--- config.mk ---
export PLATFORM = asap7
export DESIGN_NAME = chirp_dds
export DESIGN_NICKNAME = d
export VERILOG_FILES = /design/src/rtl/chirp_dds.sv
export SDC_FILE = /design/constraint.sdc
export NUM_CORES = 2
export LEC_CHECK = 0
export ABC_CLOCK_PERIOD_IN_PS = 1550
export BUFFER_PORTS_ARGS = -buffer_cell BUFx3_ASAP7_75t_R
export CORE_ASPECT_RATIO = 1.2
export CORE_MARGIN = 1
export CORE_UTILIZATION = 50
export CORNER = TC
export DETAILED_ROUTE_END_ITERATION = 10
export PLACE_DENSITY = 0.68
export SETUP_SLACK_MARGIN = 5.0
export SYNTH_ARGS = -nofsm -noshare
export SYNTH_HDL_FRONTEND = slang
export SYNTH_SLANG_ARGS = --single-unit
--- constraint.sdc ---
# times in ps, capacitances in fF
create_clock -name CLOCK -period 1550 [get_ports CLOCK]
set_input_delay 310 -clock CLOCK [delete_from_list [all_inputs] [get_ports CLOCK]]
set_output_delay 310 -clock CLOCK [all_outputs]
set_load 1 [all_outputs]
--- src/rtl/chirp_dds.sv ---
// Linear-FM chirp DDS: chirp/tone phase generation feeding a pipelined rotation-mode
// CORDIC that produces the I (cos) and Q (sin) sample streams.
module chirp_dds #(
   parameter int unsigned PHASE_W  = 32,
   parameter int unsigned OUT_W    = 16,
   parameter int unsigned CORDIC_N = 16
) (
   input  logic                     CLOCK,
   input  logic                     RESET,
   input  logic [PHASE_W-5:0]       IF_FREQ,
   input  logic [2:0]               DUC_DCC_ROUTE_CTRL,
   input  logic                     chirp_init,
   input  logic                     chirp_enable,
   input  logic [PHASE_W-1:0]       freq_offset_in,
   input  logic [PHASE_W-1:0]       tuning_word_coeff_in,
   input  logic [31:0]              chirp_count_max_in,
   output logic signed [OUT_W-1:0]  IF_OUT_I,
   output logic signed [OUT_W-1:0]  IF_OUT_Q,
   output logic                     IF_OUT_VALID,
   output logic                     chirp_ready,
   output logic                     chirp_active,
   output logic                     chirp_done
);

   localparam int unsigned ZW    = 16;          // CORDIC angle width, 2^16 = one turn
   localparam int unsigned GUARD = 4;           // extra fraction bits against truncation drift
   localparam int unsigned IW    = OUT_W + 2 + GUARD;

   localparam logic signed [IW-1:0] KPOS = IW'(19898 * (2 ** GUARD));
   localparam logic signed [IW-1:0] KNEG = -KPOS;
   localparam logic signed [IW-1:0] RND  = IW'(2 ** (GUARD - 1));
   localparam logic signed [IW-1:0] OMAX = IW'((2 ** (OUT_W - 1)) - 1);
   localparam logic signed [IW-1:0] OMIN = -OMAX;

   typedef enum logic [1:0] {StIdle, StActive, StDone} state_e;

   state_e             state_q;
   logic [PHASE_W-1:0] phase_q, inc_q, coeff_q, tone_q;
   logic [31:0]        max_q, count_q;
   logic               ready_q, active_q, done_q;

   logic               iss_vld;
   logic [ZW-1:0]      iss_z;

   logic [CORDIC_N:0]     vld_q;
   logic signed [IW-1:0]  x_q [CORDIC_N+1];
   logic signed [IW-1:0]  y_q [CORDIC_N+1];
   logic signed [ZW:0]    z_q [CORDIC_N];

   logic signed [OUT_W-1:0] i_q, q_q;
   logic                    ov_q;

   // atan(2^-i) in 1/65536-turn units
   function automatic logic signed [ZW:0] atan_lut(input int i);
      case (i)
         0:       return 17'sd8192;
         1:       return 17'sd4836;
         2:       return 17'sd2555;
         3:       return 17'sd1297;
         4:       return 17'sd651;
         5:       return 17'sd326;
         6:       return 17'sd163;
         7:       return 17'sd81;
         8:       return 17'sd41;
         9:       return 17'sd20;
         10:      return 17'sd10;
         11:      return 17'sd5;
         12:      return 17'sd3;
         13:      return 17'sd1;
         14:      return 17'sd1;
         default: return 17'sd0;
      endcase
   endfunction

   // Drop guard bits with rounding and clamp symmetrically to the output range
   function automatic logic signed [OUT_W-1:0] round_sat(input logic signed [IW-1:0] v);
      logic signed [IW-1:0] r;
      r = (v + RND) >>> GUARD;
      if (r > OMAX)      return OMAX[OUT_W-1:0];
      else if (r < OMIN) return OMIN[OUT_W-1:0];
      else               return OUT_W'(r);
   endfunction

   // Chirp FSM: latches the sweep parameters at start and steps phase/increment per sample
   always_ff @(posedge CLOCK) begin
      if (RESET) begin
         state_q  <= StIdle;
         phase_q  <= '0;
         inc_q    <= '0;
         coeff_q  <= '0;
         max_q    <= '0;
         count_q  <= '0;
         ready_q  <= 1'b0;
         active_q <= 1'b0;
         done_q   <= 1'b0;
      end else begin
         case (state_q)
            StIdle: begin
               if (chirp_init && chirp_enable && (DUC_DCC_ROUTE_CTRL == 3'b000)) begin
                  state_q  <= StActive;
                  phase_q  <= '0;
                  inc_q    <= freq_offset_in;
                  coeff_q  <= tuning_word_coeff_in;
                  max_q    <= (chirp_count_max_in == 32'd0) ? 32'd1 : chirp_count_max_in;
                  count_q  <= '0;
                  ready_q  <= 1'b0;
                  active_q <= 1'b1;
               end else begin
                  ready_q <= 1'b1;
               end
            end
            StActive: begin
               if (!chirp_enable) begin
                  state_q  <= StIdle;
                  active_q <= 1'b0;
                  ready_q  <= 1'b1;
               end else begin
                  phase_q <= phase_q + inc_q;
                  inc_q   <= inc_q + coeff_q;
                  count_q <= count_q + 32'd1;
                  if (count_q == max_q - 32'd1) begin
                     state_q  <= StDone;
                     active_q <= 1'b0;
                     done_q   <= 1'b1;
                  end
               end
            end
            StDone: begin
               state_q <= StIdle;
               done_q  <= 1'b0;
               ready_q <= 1'b1;
            end
            default: state_q <= StIdle;
         endcase
      end
   end

   // Free-running IF tone accumulator, advances only while the tone route is selected
   always_ff @(posedge CLOCK) begin
      if (RESET) begin
         tone_q <= '0;
      end else if (DUC_DCC_ROUTE_CTRL == 3'b001) begin
         tone_q <= tone_q + {IF_FREQ, 4'b0000};
      end
   end

   // Route select: picks the phase source issued into the CORDIC this cycle
   always_comb begin
      iss_vld = 1'b0;
      iss_z   = phase_q[PHASE_W-1 -: ZW];
      case (DUC_DCC_ROUTE_CTRL)
         3'b000: iss_vld = (state_q == StActive) && chirp_enable;
         3'b001: begin
            iss_vld = 1'b1;
            iss_z   = tone_q[PHASE_W-1 -: ZW];
         end
         default: iss_vld = 1'b0;
      endcase
   end

   // CORDIC pipeline: quadrant pre-rotation, then one micro-rotation per stage
   always_ff @(posedge CLOCK) begin
      if (RESET) begin
         vld_q <= '0;
      end else begin
         vld_q <= {vld_q[CORDIC_N-1:0], iss_vld};
      end
      case (iss_z[ZW-1 -: 2])
         2'b00: begin x_q[0] <= KPOS; y_q[0] <= '0;   end
         2'b01: begin x_q[0] <= '0;   y_q[0] <= KPOS; end
         2'b10: begin x_q[0] <= KNEG; y_q[0] <= '0;   end
         default: begin x_q[0] <= '0; y_q[0] <= KNEG; end
      endcase
      // residual angle is in [0, quarter turn), inside CORDIC convergence range
      z_q[0] <= {3'b000, iss_z[ZW-3:0]};
      for (int i = 0; i < int'(CORDIC_N); i++) begin
         if (!z_q[i][ZW]) begin
            x_q[i+1] <= x_q[i] - (y_q[i] >>> i);
            y_q[i+1] <= y_q[i] + (x_q[i] >>> i);
         end else begin
            x_q[i+1] <= x_q[i] + (y_q[i] >>> i);
            y_q[i+1] <= y_q[i] - (x_q[i] >>> i);
         end
      end
      for (int i = 0; i < int'(CORDIC_N) - 1; i++) begin
         if (!z_q[i][ZW]) z_q[i+1] <= z_q[i] - atan_lut(i);
         else             z_q[i+1] <= z_q[i] + atan_lut(i);
      end
   end

   // Output register: samples forced to zero whenever not valid
   always_ff @(posedge CLOCK) begin
      if (RESET) begin
         i_q  <= '0;
         q_q  <= '0;
         ov_q <= 1'b0;
      end else begin
         ov_q <= vld_q[CORDIC_N];
         i_q  <= vld_q[CORDIC_N] ? round_sat(x_q[CORDIC_N]) : '0;
         q_q  <= vld_q[CORDIC_N] ? round_sat(y_q[CORDIC_N]) : '0;
      end
   end

   assign IF_OUT_I     = i_q;
   assign IF_OUT_Q     = q_q;
   assign IF_OUT_VALID = ov_q;
   assign chirp_ready  = ready_q;
   assign chirp_active = active_q;
   assign chirp_done   = done_q;

endmodule

**Word-level counts from Yosys, hierarchy flattened**

Memories as Yosys holds them, arrays and structs flattened.
Index checks and enable logic that the tools add are counted.

- Add/subtract/negate cells: 100
- Magnitude comparators: 4
- Eq/ne operators: 11
- Mux-type cells: 121
- Bitwise gates (word level): 54
- Reduce and logical (&&, ||, !) cells: 20

Operators with widths:

| kind | number |
|---|---|
| 22-bit 2-to-1 mux | 38 |
| 17-bit 2-to-1 mux | 15 |
| 32-bit 2-to-1 mux | 6 |
| 32-bit one-hot mux with 2 select lines | 3 |
| 32-bit adder | 3 |
| 1-bit OR | 53 |
| 16-bit 2-to-1 mux | 3 |
| 1-bit 2-to-1 mux | 46 |
| 22-bit by 10-bit adder with 22-bit output | 2 |
| 22-bit by 11-bit adder with 22-bit output | 2 |
| 22-bit by 12-bit adder with 22-bit output | 2 |
| 22-bit by 13-bit adder with 22-bit output | 2 |
| 22-bit by 14-bit adder with 22-bit output | 2 |
| 22-bit by 15-bit adder with 22-bit output | 2 |
| 22-bit by 16-bit adder with 22-bit output | 2 |
| 22-bit by 17-bit adder with 22-bit output | 2 |
| 22-bit by 18-bit adder with 22-bit output | 2 |
| 22-bit by 19-bit adder with 22-bit output | 2 |
| 22-bit by 20-bit adder with 22-bit output | 2 |
| 22-bit by 21-bit adder with 22-bit output | 2 |
| 22-bit by 5-bit adder with 22-bit output, second input constant | 2 |
| 22-bit by 7-bit adder with 22-bit output | 2 |
| 22-bit by 8-bit adder with 22-bit output | 2 |
| 22-bit by 9-bit adder with 22-bit output | 2 |
| other kinds (71) | 111 |

- Register bits after elaboration: 247
- Memory bits (writable): 1020
- Input port bits: 131
- Output and inout bits: 36
- Logic and storage cells: 329
- Memories kept: 3

Memory list:

| name | words | width | read ports | clocked after memory_dff | write ports | RTL line | source |
|---|---|---|---|---|---|---|---|
| x_q | 17 | 22 | 17 | 0 | 17 | 46 | `logic signed [IW-1:0] x_q [CORDIC_N+1];` |
| y_q | 17 | 22 | 17 | 0 | 17 | 47 | `logic signed [IW-1:0] y_q [CORDIC_N+1];` |
| z_q | 16 | 17 | 16 | 0 | 16 | 48 | `logic signed [ZW:0] z_q [CORDIC_N];` |

**Longest topological paths before layout**

- Depth in word-level cells: 8
- Depth in mapped cells: 21
- Mapped depth without buffers: 17

**Worst setup path after synthesis**

OpenSTA, ideal clock, no wires.

- Path type: flip-flop to flip-flop
- Start point: memory z_q[0][84] (netlist bit)
- End point: memory y_q[5][19] (netlist bit)
- Library setup time: 19.0 ps
- Arrival time: 685.2 ps
- Required time: 1531.0 ps
- Setup slack: 845.7 ps
- Stages on the path, launching flop included: 21
- Path buffers: 5
- Clock period less this slack: 704.3 ps
- Cell sequence: DFFHQNx1 -> BUFx2 -> BUFx2 -> BUFx2 -> BUFx2 -> BUFx2 -> AND2x2 -> XNOR2x2 -> FAx1 -> INVx1 -> FAx1 -> AO31x2 -> AO221x1 -> AND5x1 -> OR3x1 -> AOI211x1 -> OR3x1 -> AOI211x1 -> OAI21x1 -> OA211x2 -> XNOR2x2

RTL lines:

| item | RTL line |
|---|---|
| start: declaration | 48 |
| end: declaration | 47 |

==> qor.yml <==
sta:
  tightest_slew_ps: 245
  max_freq_mhz: 1350
  setup_viol: 0
  relSlewSlack_pct: 23.3
  tns_ps: 0
  finalHoldViolCount: 0
  period_share_pct: 47.9
  period_needed_ps: 742
  rsz0062_at_grt: "false"
  drv_slew: 0
  skew_ps: 11.8
logic_synthesis:
  syn_area_mm2: 0.00134
  synthCells: 10400
  yosys-top-cells-area: "DFFHQNx1, XNOR2x2, AO21x1"
  ys_types: 48
  yosysTopAreaCell: "DFFHQNx1"
  seq_area_frac_synth_pct: 25.0
  syn-num-nets: 10600
  ys_async_sr_fraction_pct: 0
  synth.top_cell.area_share_pct: 25.0
  synth-seq-cells: 1148
  ys_warn_count: 1
  syn_avg_cell_area_um2: 0.129
  synth_ff_type: "DFFHQNx1"
cts:
  cts_tree: "done"
  clockBufferDepth: 3
  root_buffer: "BUFx16f"
  cts_setup_buffers: 0
  cts_sinks: 1148
  cts_resized: 0
  cts_buffers: 69
  worstSkewPairLatency_ps: 105
  clk_pin_slew_ps: 16
  cts_max_level: 3
  holdBufCountCts: 0
worst_setup_path:
  worst-setup-path-type: "reg2reg"
  cp.required_ps: 1638
  cp_cell_sequence: "BUFx3 -> INVx2 -> BUFx3 -> NOR2x1 -> XNOR2x2 -> FAx1 -> INVx1 -> FAx1 -> OR2x2 -> OA31x2 -> OA21x2 -> AND5x1 -> OR4x1 -> AND3x1 -> AO32x1 -> AO21x1 -> NOR3x1 -> AO21x1 -> XNOR2x2"
  path_max_fanout: 48
  arrival_ps: 830
  end_kind: "register"
  worst_path_max_delay_cell: "BUFx3"
  slowest_delay_ps: 69
  critPathLaunchType: "register"
global_route:
  m4_usage_pct: 1.28
  grt_use_m2_pct: 20.1
  grt_max_degree: 101
  m3_usage_pct: 25.7
  grt_pass1_wl_mm: 39.9
  grt_usage_pct: 10.2
  grt_most_used_layer: "M3"
  grt_pass1_vias: 80400
  gr-total-overflow: 0
layout:
  fin_nets: 10200
  drive_above_1_share_pct: 41.9
  area_growth_pct: 1.87
  layout_common_cells: "XNOR2x2, DFFHQNx1, INVx1"
  final_common_cell: "XNOR2x2"
  n_antenna_cell: 0
placed_design:
  io_buffers: 166
  hpwl_mm: 20.2
  routabilityCongestion: 0.578
detailed_routing:
  ant_nets: 0
  vias: 86600
  vias_per_cell: 8.16
  drc: 0
  wl_mm: 25.6
  drtIter0Drc: 1681
  wl_per_cell_um: 2.41
  detail_route.first_pass.iterations: 4
floorplanning:
  fp.dieH_um: 58.7
  row_count: 209
  io_pins: 167
  core_mm2: 0.00266
  initial_utilization_pct: 50.3
  dieWidth_um: 49.2
  dieArea_mm2: 0.00289
worst_hold_path:
  hold_path.class: "reg2reg"
run_status:
  status: "finished clean"
run:
  cap_violations: 0
## metrics by stage
step	cell area (um^2)	cells	worst slack, ps	util (%)	hold slack, ps
2_1_floorplan	1340	10400	846	-	34.7
6_report	1360	10600	808	51.2	35.8
5_1_grt	1360	10600	784	51.2	30.8
3_3_place_gp	1320	10500	719	49.7	41.4
4_1_cts	1360	10600	820	51.2	34.7
3_5_place_dp	1320	10500	720	49.7	39.4
## final timing paths
| kind | from | endpoint | slack [ps] | depth (start not counted) |
|---|---|---|---|---|
| setup / recovery | z_q[1][84] | x_q[13][21] | 808 | 19 |
| hold / removal | z_q[0][13] | z_q[0][33] | 36 | 0 |
| setup reg to reg | z_q[1][84] | x_q[13][21] | 808 | 19 |
| hold reg to reg | z_q[0][13] | z_q[0][33] | 36 | 0 |
## area by class of cell
| cell class | instances | area (um^2) |
|---|---|---|
| fill | 12800 | 1300 |
| inverter | 819 | 36.0 |
| clock buffer | 94 | 35.4 |
| multi-input combinational | 7797 | 920 |
| tap | 523 | 15.3 |
| sequential | 1148 | 335 |
| timing repair buffer | 197 | 17.3 |
| clock inverter | 29 | 4.55 |
## synth_stat cells (all sizes together) (94+ instances only)
| master | instances |
|---|---|
| XNOR2 | 1377 |
| DFFHQN | 1148 |
| INV | 819 |
| AO21 | 783 |
| BUF | 646 |
| NAND2 | 559 |
| OA21 | 543 |
| AND2 | 448 |
| AND3 | 407 |
| XOR2 | 402 |
| OR3 | 393 |
| OR2 | 358 |
| NOR2 | 310 |
| MAJ | 309 |
| OA211 | 251 |
| AND4 | 218 |
| OR4 | 204 |
| OAI21 | 189 |
| AOI21 | 168 |
| AND5 | 97 |
| AO32 | 94 |
## worst max-delay path: cells and delay by family, from the launching register on
| kind | cells | cell delay, ps |
|---|---|---|
| and+or+nand+nor | 6 | 202 |
| buffers and inverters | 4 | 161 |
| AOI/OAI and AO/OA | 5 | 139 |
| adders and majority gates | 2 | 96 |
| xor gates and xnor gates | 2 | 62 |
| DFF | 1 | 48 |
## cell families after synthesis
family / count (synthesis) / synth area share (%)
buf+inv: 1465 / 6.24
flops: 1148 / 25.0
simple gates: 3165 / 22.1
xor+xnor: 1779 / 21.3
compound gates: 2467 / 21.1
fa+ha+maj: 386 / 4.20
## per-layer routing
metal	wire length [um]	up-vias
M5	533	0
M1	-	35000
M4	1150	377
M2	8830	48200
M3	15100	2993
M7	0	-
M6	0	0
## sequential cells by signal (all words and copies together) (netlist names)
signal        count
IF_OUT_I         16
IF_OUT_Q         16
IF_OUT_VALID      1
chirp_active      1
chirp_done        1
chirp_ready       1
coeff_q          32
count_q          32
inc_q            32
max_q            32
phase_q          32
state_q           2
tone_q           28
vld_q            17
x_q             329
y_q             330
z_q             246
Power is not shown: default switching activity piles up to over one toggle a cycle in this logic, so the estimate is an artifact.
